File: config.mk
export PLATFORM = asap7
export DESIGN_NAME = pc_sequencer
export DESIGN_NICKNAME = d
export VERILOG_FILES = /design/src/rtl/pc_sequencer.sv
export SDC_FILE = /design/constraint.sdc
export NUM_CORES = 1
export LEC_CHECK = 0
export BUFFER_PORTS_ARGS = -buffer_cell BUFx3_ASAP7_75t_R
export CAP_MARGIN = 20
export CORE_MARGIN = 0.75
export CORE_UTILIZATION = 60
export CORNER = BC
export DETAILED_ROUTE_END_ITERATION = 7
export HOLD_SLACK_MARGIN = 15.0
export PLACE_DENSITY = 0.84
export SYNTH_ARGS = -nofsm -noshare
export SYNTH_HDL_FRONTEND = slang
export SYNTH_SLANG_ARGS = --single-unit
File: constraint.sdc
# times in ps, capacitances in fF
create_clock -name Clk -period 370 [get_ports Clk]
set_input_delay 37 -clock Clk [delete_from_list [all_inputs] [get_ports Clk]]
set_output_delay 37 -clock Clk [all_outputs]
set_load 5 [all_outputs]
File: src/rtl/pc_sequencer.sv
// Fetch/branch sequencer for an 8-bit program counter: FETCH/DECODE handshake,
// jump/call/return/halt resolution and a small hardware return-address stack.
module pc_sequencer #(
  parameter int ADDR_W      = 8,
  parameter int STACK_DEPTH = 4
) (
  input  logic                          Clk,
  input  logic                          Reset,
  input  logic                          Start,
  input  logic                          MemReady,
  input  logic                          Jump,
  input  logic                          Call,
  input  logic                          Ret,
  input  logic                          Halt,
  input  logic [ADDR_W-1:0]             JumpAddr,
  input  logic [ADDR_W-1:0]             PcValue,
  output logic                          FetchReq,
  output logic                          CountEn,
  output logic                          Load,
  output logic [ADDR_W-1:0]             LoadAddr,
  output logic                          Halted,
  output logic                          Error,
  output logic [$clog2(STACK_DEPTH):0]  StackDepth
);

  localparam int PTR_W   = $clog2(STACK_DEPTH);
  localparam int DEPTH_W = PTR_W + 1;

  typedef enum logic [1:0] {IDLE, FETCH, DECODE, HALT} state_t;

  state_t            state_reg;
  logic [ADDR_W-1:0] stack_mem [STACK_DEPTH];
  logic [PTR_W-1:0]  push_idx;
  logic [PTR_W-1:0]  top_idx;
  logic              stack_empty;
  logic              stack_full;
  logic              do_push;

  // StackDepth doubles as the write pointer; the entry below it is the top.
  assign push_idx    = StackDepth[PTR_W-1:0];
  assign top_idx     = push_idx - PTR_W'(1);
  assign stack_empty = (StackDepth == '0);
  assign stack_full  = (StackDepth == DEPTH_W'(STACK_DEPTH));
  assign do_push     = (state_reg == DECODE) && !Halt && !Ret && Call && !stack_full;

  always_ff @(posedge Clk) begin
    if (!Reset && do_push) begin
      stack_mem[push_idx] <= PcValue + ADDR_W'(1);
    end
  end

  always_ff @(posedge Clk) begin
    if (Reset) begin
      state_reg  <= IDLE;
      FetchReq   <= 1'b0;
      CountEn    <= 1'b0;
      Load       <= 1'b0;
      LoadAddr   <= '0;
      Halted     <= 1'b0;
      Error      <= 1'b0;
      StackDepth <= '0;
    end else begin
      // PC pulses last exactly one cycle: the first cycle of the next FETCH.
      CountEn <= 1'b0;
      Load    <= 1'b0;
      case (state_reg)
        IDLE: begin
          if (Start) begin
            state_reg <= FETCH;
            FetchReq  <= 1'b1;
          end
        end
        FETCH: begin
          if (MemReady) begin
            state_reg <= DECODE;
            FetchReq  <= 1'b0;
          end
        end
        DECODE: begin
          if (Halt) begin
            state_reg <= HALT;
            Halted    <= 1'b1;
          end else if (Ret) begin
            if (stack_empty) begin
              Error     <= 1'b1;
              state_reg <= HALT;
              Halted    <= 1'b1;
            end else begin
              LoadAddr   <= stack_mem[top_idx];
              Load       <= 1'b1;
              StackDepth <= StackDepth - DEPTH_W'(1);
              state_reg  <= FETCH;
              FetchReq   <= 1'b1;
            end
          end else if (Call) begin
            if (stack_full) begin
              Error     <= 1'b1;
              state_reg <= HALT;
              Halted    <= 1'b1;
            end else begin
              LoadAddr   <= JumpAddr;
              Load       <= 1'b1;
              StackDepth <= StackDepth + DEPTH_W'(1);
              state_reg  <= FETCH;
              FetchReq   <= 1'b1;
            end
          end else if (Jump) begin
            LoadAddr  <= JumpAddr;
            Load      <= 1'b1;
            state_reg <= FETCH;
            FetchReq  <= 1'b1;
          end else begin
            CountEn   <= 1'b1;
            state_reg <= FETCH;
            FetchReq  <= 1'b1;
          end
        end
        HALT: begin
          // An error latches the sequencer here until Reset.
          if (Start && !Error) begin
            state_reg <= FETCH;
            Halted    <= 1'b0;
            FetchReq  <= 1'b1;
          end
        end
        default: begin
          state_reg <= IDLE;
          FetchReq  <= 1'b0;
          Halted    <= 1'b0;
        end
      endcase
    end
  end

endmodule

==> flow_summary.yaml, run 1 <==
status:
  outcome: "finished clean"
global_route:
  grtUsageTotal_pct: 9.48
  grt_first_pass_wirelength_um: 1100
  grt_max_degree: 25
  first_global_vias: 2495
  grt-ovfl-total: 0
placed_design:
  dp_cells: 377
  portBuffers: 39
  hpwl_um: 500
  gp_congestion: 0.549
setup_path:
  crit_required_ps: 403
  critPathLaunchType: "flip-flop"
  ff2ff_path_depth: 6
  worstPathMaxFanout: 24
  cp_data_arrival_time_ps: 281
  worstReg2RegStart: "StackDepth[1]$_SDFFE_PP0P_"
  crit_type: "flip-flop to flip-flop"
  end_kind: "flip-flop"
  cp-startpoint: "StackDepth[1]$_SDFFE_PP0P_"
cells_and_area:
  final_util_pct: 70.6
  reg.largest.list: "stack_mem: 32 flops, LoadAddr: 8 flops, StackDepth: 3 flops"
  fillers: 341
  layoutNonFillerInstCount: 396
  final_nets: 361
  syn_to_final_growth_pct: 15.3
  register_area_um2: 14.6
  drive_gt1_share_pct: 40.8
  max_flop_register: "stack_mem"
  num_antenna_cells: 0
  largest_reg_flops: 32
  multiInputGateArea_um2: 21.1
sta:
  finalHoldViolations: 0
  hold_slack_ps: 16.8
  worst_slew_pin_slew_ps: 114
  timing.slew.headroom_pct: 64.2
  max_freq_mhz: 4030
  report.final.slew_viol_count: 0
  clock_skew_ps: 3.80
  tns_ps: 0
  setup_viol: 0
  fin_crit_ps: 248
  fin_crit_sh_pct: 67.0
  rsz0062_at_grt: "false"
logic_synthesis:
  ys_seq_area_share_pct: 38.6
  syn_inst: 293
  yosys_warnings: 1
  ys_ff_latch: 50
  yosys_most_used_dff: "DFFHQNx1"
  synth_nets: 317
  synth_area_leaders: "DFFHQNx1 (39%), AND2x2 (13%), AOI21x1 (8.9%)"
  ys_types: 29
  syn_area_um2: 37.8
  synth_top_area_share_pct: 38.6
  synth_area_leader_cell: "DFFHQNx1"
  synth-async-reset-ratio_pct: 0
  synth_area_per_cell_um2: 0.129
die:
  num_rows: 29
  core_um2: 61.7
  dieArea_um2: 89.1
  die_x_um: 9.44
  ioPinCount: 40
  initial_core_util_pct: 61.2
  die_y_um: 9.44
detailed_routing:
  drt-vias-per-instance: 6.63
  vias: 2625
  drc: 0
  drtIter0Drc: 118
  wirelength_um: 653
  first_pass_iters: 4
  routedWlPerCell_um: 1.65
  antenna_left: 0
pwr:
  ir_worst_vdd_uv: 3700
  p_total_uw: 466
  power.leakage_uw: 0.0298
  power_density_nw_per_um2: 10700
clock_network:
  cts.clk_slew.worst_paths_ps: 34
  clock-sinks: 50
  cts_setup_buffers: 0
  htreeDepth: 2
  cts_resized: 0
  insertion_delay_ps: 43
  tritoncts: "built"
  clockBufferDepth: 2
  cts-root-buf: "BUFx2"
  cts_buffers: 5
  cts_hold_buffers: 11
hold_path:
  hp-class: "primary input to flip-flop"
  min_from: "JumpAddr[7]"
  hold_path_depth: 4
flow_run:
  cap_violations: 0
-- cell usage in the layout, fill, tap and decap left out, types with 5 or more instances in the layout --
cell type,netlist,layout
AND2x2,56,56
XNOR2x2,7,7
AOI21x1,29,29
NAND2x1,16,16
BUFx2,8,17
AND3x1,5,5
BUFx3,5,40
NOR2x1,10,10
DFFHQNx1,50,50
INVx1,22,22
AND4x1,9,9
OA21x2,8,8
AO22x1,8,8
OR3x1,11,11
AO21x1,19,19
OR4x1,15,15
-- report_power, final --
| part | switching, µW | internal [µW] |
|---|---|---|
| sequential | 13.5 | 230 |
| clock | 67.6 | 59.6 |
| combinational | 43.3 | 51.8 |
-- Yosys cell counts (2+ instances only) --
library cell	instances
AOI21x1	29
BUFx3	5
OAI21x1	2
INVx1	22
XNOR2x2	7
AO22x1	8
AND4x1	9
OA211x2	2
AND3x1	5
OA21x2	8
OR4x1	15
NAND2x1	16
NOR2x1	10
OR3x1	11
AO21x1	19
DFFHQNx1	50
BUFx2	8
AND2x2	56
-- cell families after synthesis --
group	share of synthesized area (%)
and+or+nand+nor	29.7
DFF	38.6
buffers and inverters	5.63
xor gates and xnor gates	3.86
AOI/OAI and AO/OA	22.3
-- stage by stage --
stage,worst slack [ps],instance area [µm²]
floorplan,183,37.8
global placement,135,41.8
detailed placement,127,41.8
CTS,126,43.6
global route,114,43.6
finish,122,43.6
-- layer usage --
layer	wire length [µm]	global-route usage (%)	up-vias	share of wire, %
M5	16	2.52	0	2.5
M7	0	0	-	0
M3	303	18.7	129	46
M2	277	21.9	1387	42
M1	-	-	1085	-
M6	0	0	0	0
M4	56	2.96	24	8.6
-- final cells by class --
type	count	area share (%)
clock inverters	1	0.167
multi-input cells	207	48.4
inverters	22	2.21
well taps	58	3.88
flip-flops and latches	50	33.5
clock buffers	7	2.01
repair buffers	51	9.87
-- final timing paths --
check                         endpoint  slack (ps)
min           LoadAddr[7]$_SDFFE_PP0P_          17
min reg2reg  stack_mem[3][4]$_DFFE_PP_          37
max           LoadAddr[7]$_SDFFE_PP0P_         122
max reg2reg   LoadAddr[7]$_SDFFE_PP0P_         122
-- critical path: stages (launching register included) --
cell and delay (ps):
DFFHQNx1 88, INVx1 39, BUFx3 32, AO21x1 18, AO22x1 18, OR4x1 28, NAND2x1 11
(Power assumes the default switching activity.)
==> run 2: changes to the inputs <==
--- a/config.mk
+++ b/config.mk
@@ -8,11 +8,11 @@
 export BUFFER_PORTS_ARGS = -buffer_cell BUFx3_ASAP7_75t_R
 export CAP_MARGIN = 20
 export CORE_MARGIN = 0.75
-export CORE_UTILIZATION = 60
+export CORE_UTILIZATION = 58
 export CORNER = BC
 export DETAILED_ROUTE_END_ITERATION = 7
 export HOLD_SLACK_MARGIN = 15.0
-export PLACE_DENSITY = 0.84
+export PLACE_DENSITY = 0.82
 export SYNTH_ARGS = -nofsm -noshare
 export SYNTH_HDL_FRONTEND = slang
 export SYNTH_SLANG_ARGS = --single-unit
==> constraint.sdc (replaced) <==
# times in ps, capacitances in fF
create_clock -name Clk -period 260 [get_ports Clk]
set_input_delay 26 -clock Clk [delete_from_list [all_inputs] [get_ports Clk]]
set_output_delay 26 -clock Clk [all_outputs]
set_load 5 [all_outputs]
==> run 2 against run 1 <==
  * Count of clock-buffer cells in the layout unchanged
  * Worst hold slack worse by 0.81 ps
  * Non-clock buffer count up 15
  * Die area up 2.9%
  * Via count up 1.9%
  * Critical endpoint is now stack_mem[1][1]$_DFFE_PP_
==> flow_summary.yaml, run 2 (synthesis gave the netlist of run 1 again) <==
global_route:
  grt-ovfl-total: 0
  grt_first_pass_wirelength_um: 1130
  grt_max_degree: 22
  first_global_vias: 2492
  grtUsageTotal_pct: 9.82
clock_network:
  cts-root-buf: "BUFx2"
  clockBufferDepth: 2
  clock-sinks: 50
  insertion_delay_ps: 43
  cts.clk_slew.worst_paths_ps: 33
  htreeDepth: 2
  tritoncts: "built"
  cts_buffers: 5
cells_and_area:
  final_util_pct: 70.7
  final_nets: 376
  mostFrequentLayoutCells: "AND2x2 (56), DFFHQNx1 (50), BUFx3 (41)"
  largest_reg_flops: 32
  num_antenna_cells: 0
  final_common_cell: "AND2x2"
  multiInputGateArea_um2: 21.1
  max_flop_register: "stack_mem"
  register_area_um2: 14.6
  drive_gt1_share_pct: 43.2
  layoutNonFillerInstCount: 410
  syn_to_final_growth_pct: 17.9
  fillers: 338
  reg.largest.list: "stack_mem: 32 flops, LoadAddr: 8 flops, StackDepth: 3 flops"
setup_path:
  critPathLaunchType: "flip-flop"
  slowest_stage: "OR4x1"
  max_stage_delay_ps: 56
  cp_data_arrival_time_ps: 245
  worstPathMaxFanout: 9
  path_cells: "INVx1, OR4x1, OR4x1, NAND2x1, OA21x2"
  crit_type: "flip-flop to flip-flop"
  end_kind: "flip-flop"
  crit_top_cell: "OR4x1"
  crit_required_ps: 294
die:
  die_x_um: 9.57
  core_um2: 63.0
  initial_core_util_pct: 60.0
  ioPinCount: 40
  dieArea_um2: 91.6
  die_y_um: 9.57
  num_rows: 29
detailed_routing:
  antenna_left: 0
  drtIter0Drc: 39
  routedWlPerCell_um: 1.67
  drc: 0
  wirelength_um: 684
  first_pass_iters: 3
  vias: 2674
  drt-vias-per-instance: 6.52
sta:
  rsz0062_at_grt: "false"
  hold_slack_ps: 15.9
  finalHoldViolations: 0
  tns_ps: 0
  max_freq_mhz: 4740
  worst_slew_pin_slew_ps: 70.5
  report.final.slew_viol_count: 0
  setup_viol: 0
  fin_crit_ps: 211
  timing.slew.headroom_pct: 78.0
  clock_skew_ps: 4.97
  fin_crit_sh_pct: 81.2
pwr:
  ir_worst_vdd_uv: 4280
  power_density_nw_per_um2: 14800
  p_total_uw: 660
  power.leakage_uw: 0.0305
hold_path:
  hp-class: "primary input to flip-flop"
status:
  outcome: "finished clean"
placed_design:
  gp_congestion: 0.568
  hpwl_um: 526
  portBuffers: 39
  dp_cells: 378
flow_run:
  cap_violations: 0
[run 2: changes by cell type in the layout (fill, tap and decap cells not counted), sizes merged]
cell and change:
BUF +15, INV -1
[run 2: critical path: cells and delay by family, from the launching register on]
kind                   cells  cell delay [ps]
flip-flops                 1               50
AO/OA/AOI/OAI              1               17
AND/OR/NAND/NOR            3              112
buffers and inverters      1               22
[run 2: per-layer routing]
| metal | GRT usage, % | up-vias | wire length, µm | share of wire [%] |
|---|---|---|---|---|
| M4 | 2.67 | 20 | 55 | 8.0 |
| M2 | 21.9 | 1430 | 255 | 37 |
| M7 | 0 | - | 0 | 0 |
| M6 | 0 | 0 | 0 | 0 |
| M1 | - | 1114 | - | - |
| M3 | 20.9 | 110 | 361 | 53 |
| M5 | 1.92 | 0 | 12 | 1.8 |
[run 2: metrics by stage]
stage	worst slack, ps	area [µm²]
floorplan	72.7	37.8
global placement	53.7	41.9
detailed placement	51.7	41.9
CTS	51.0	44.1
global route	42.9	44.6
finish	49.0	44.6
[run 2: worst paths after layout]
path                                  start                   endpoint  slack, ps  cells past startpoint
setup / recovery  state_reg[0]$_SDFFE_PP0P_  stack_mem[1][1]$_DFFE_PP_         49                      5
hold reg to reg   stack_mem[3][4]$_DFFE_PP_  stack_mem[3][4]$_DFFE_PP_         36                      1
hold / removal                  JumpAddr[7]   LoadAddr[7]$_SDFFE_PP0P_         16                      5
setup reg to reg  state_reg[0]$_SDFFE_PP0P_  stack_mem[1][1]$_DFFE_PP_         49                      5
[run 2: layout make-up]
class,instances,area share [%]
Clock buffer,7,1.86
Inverter,22,2.16
Multi-Input combinational cell,207,47.3
Sequential cell,50,32.7
Tap cell,58,3.79
Timing Repair Buffer,66,12.1
[run 2: repair_timing]
item                      4_1_cts  5_1_grt
hold endpoints to repair       16        9
gates resized for setup         0        0
setup buffers                   0        0
hold buffers                   18        7
[run 2: power breakdown]
group	internal [µW]	total, µW	leakage, µW	switching [µW]
Clock	78.7	170	0.000674	91.5
Sequential	328	345	0.00699	17.6
Combinational	78.0	145	0.0228	66.7
Total	484	660	0.0305	176
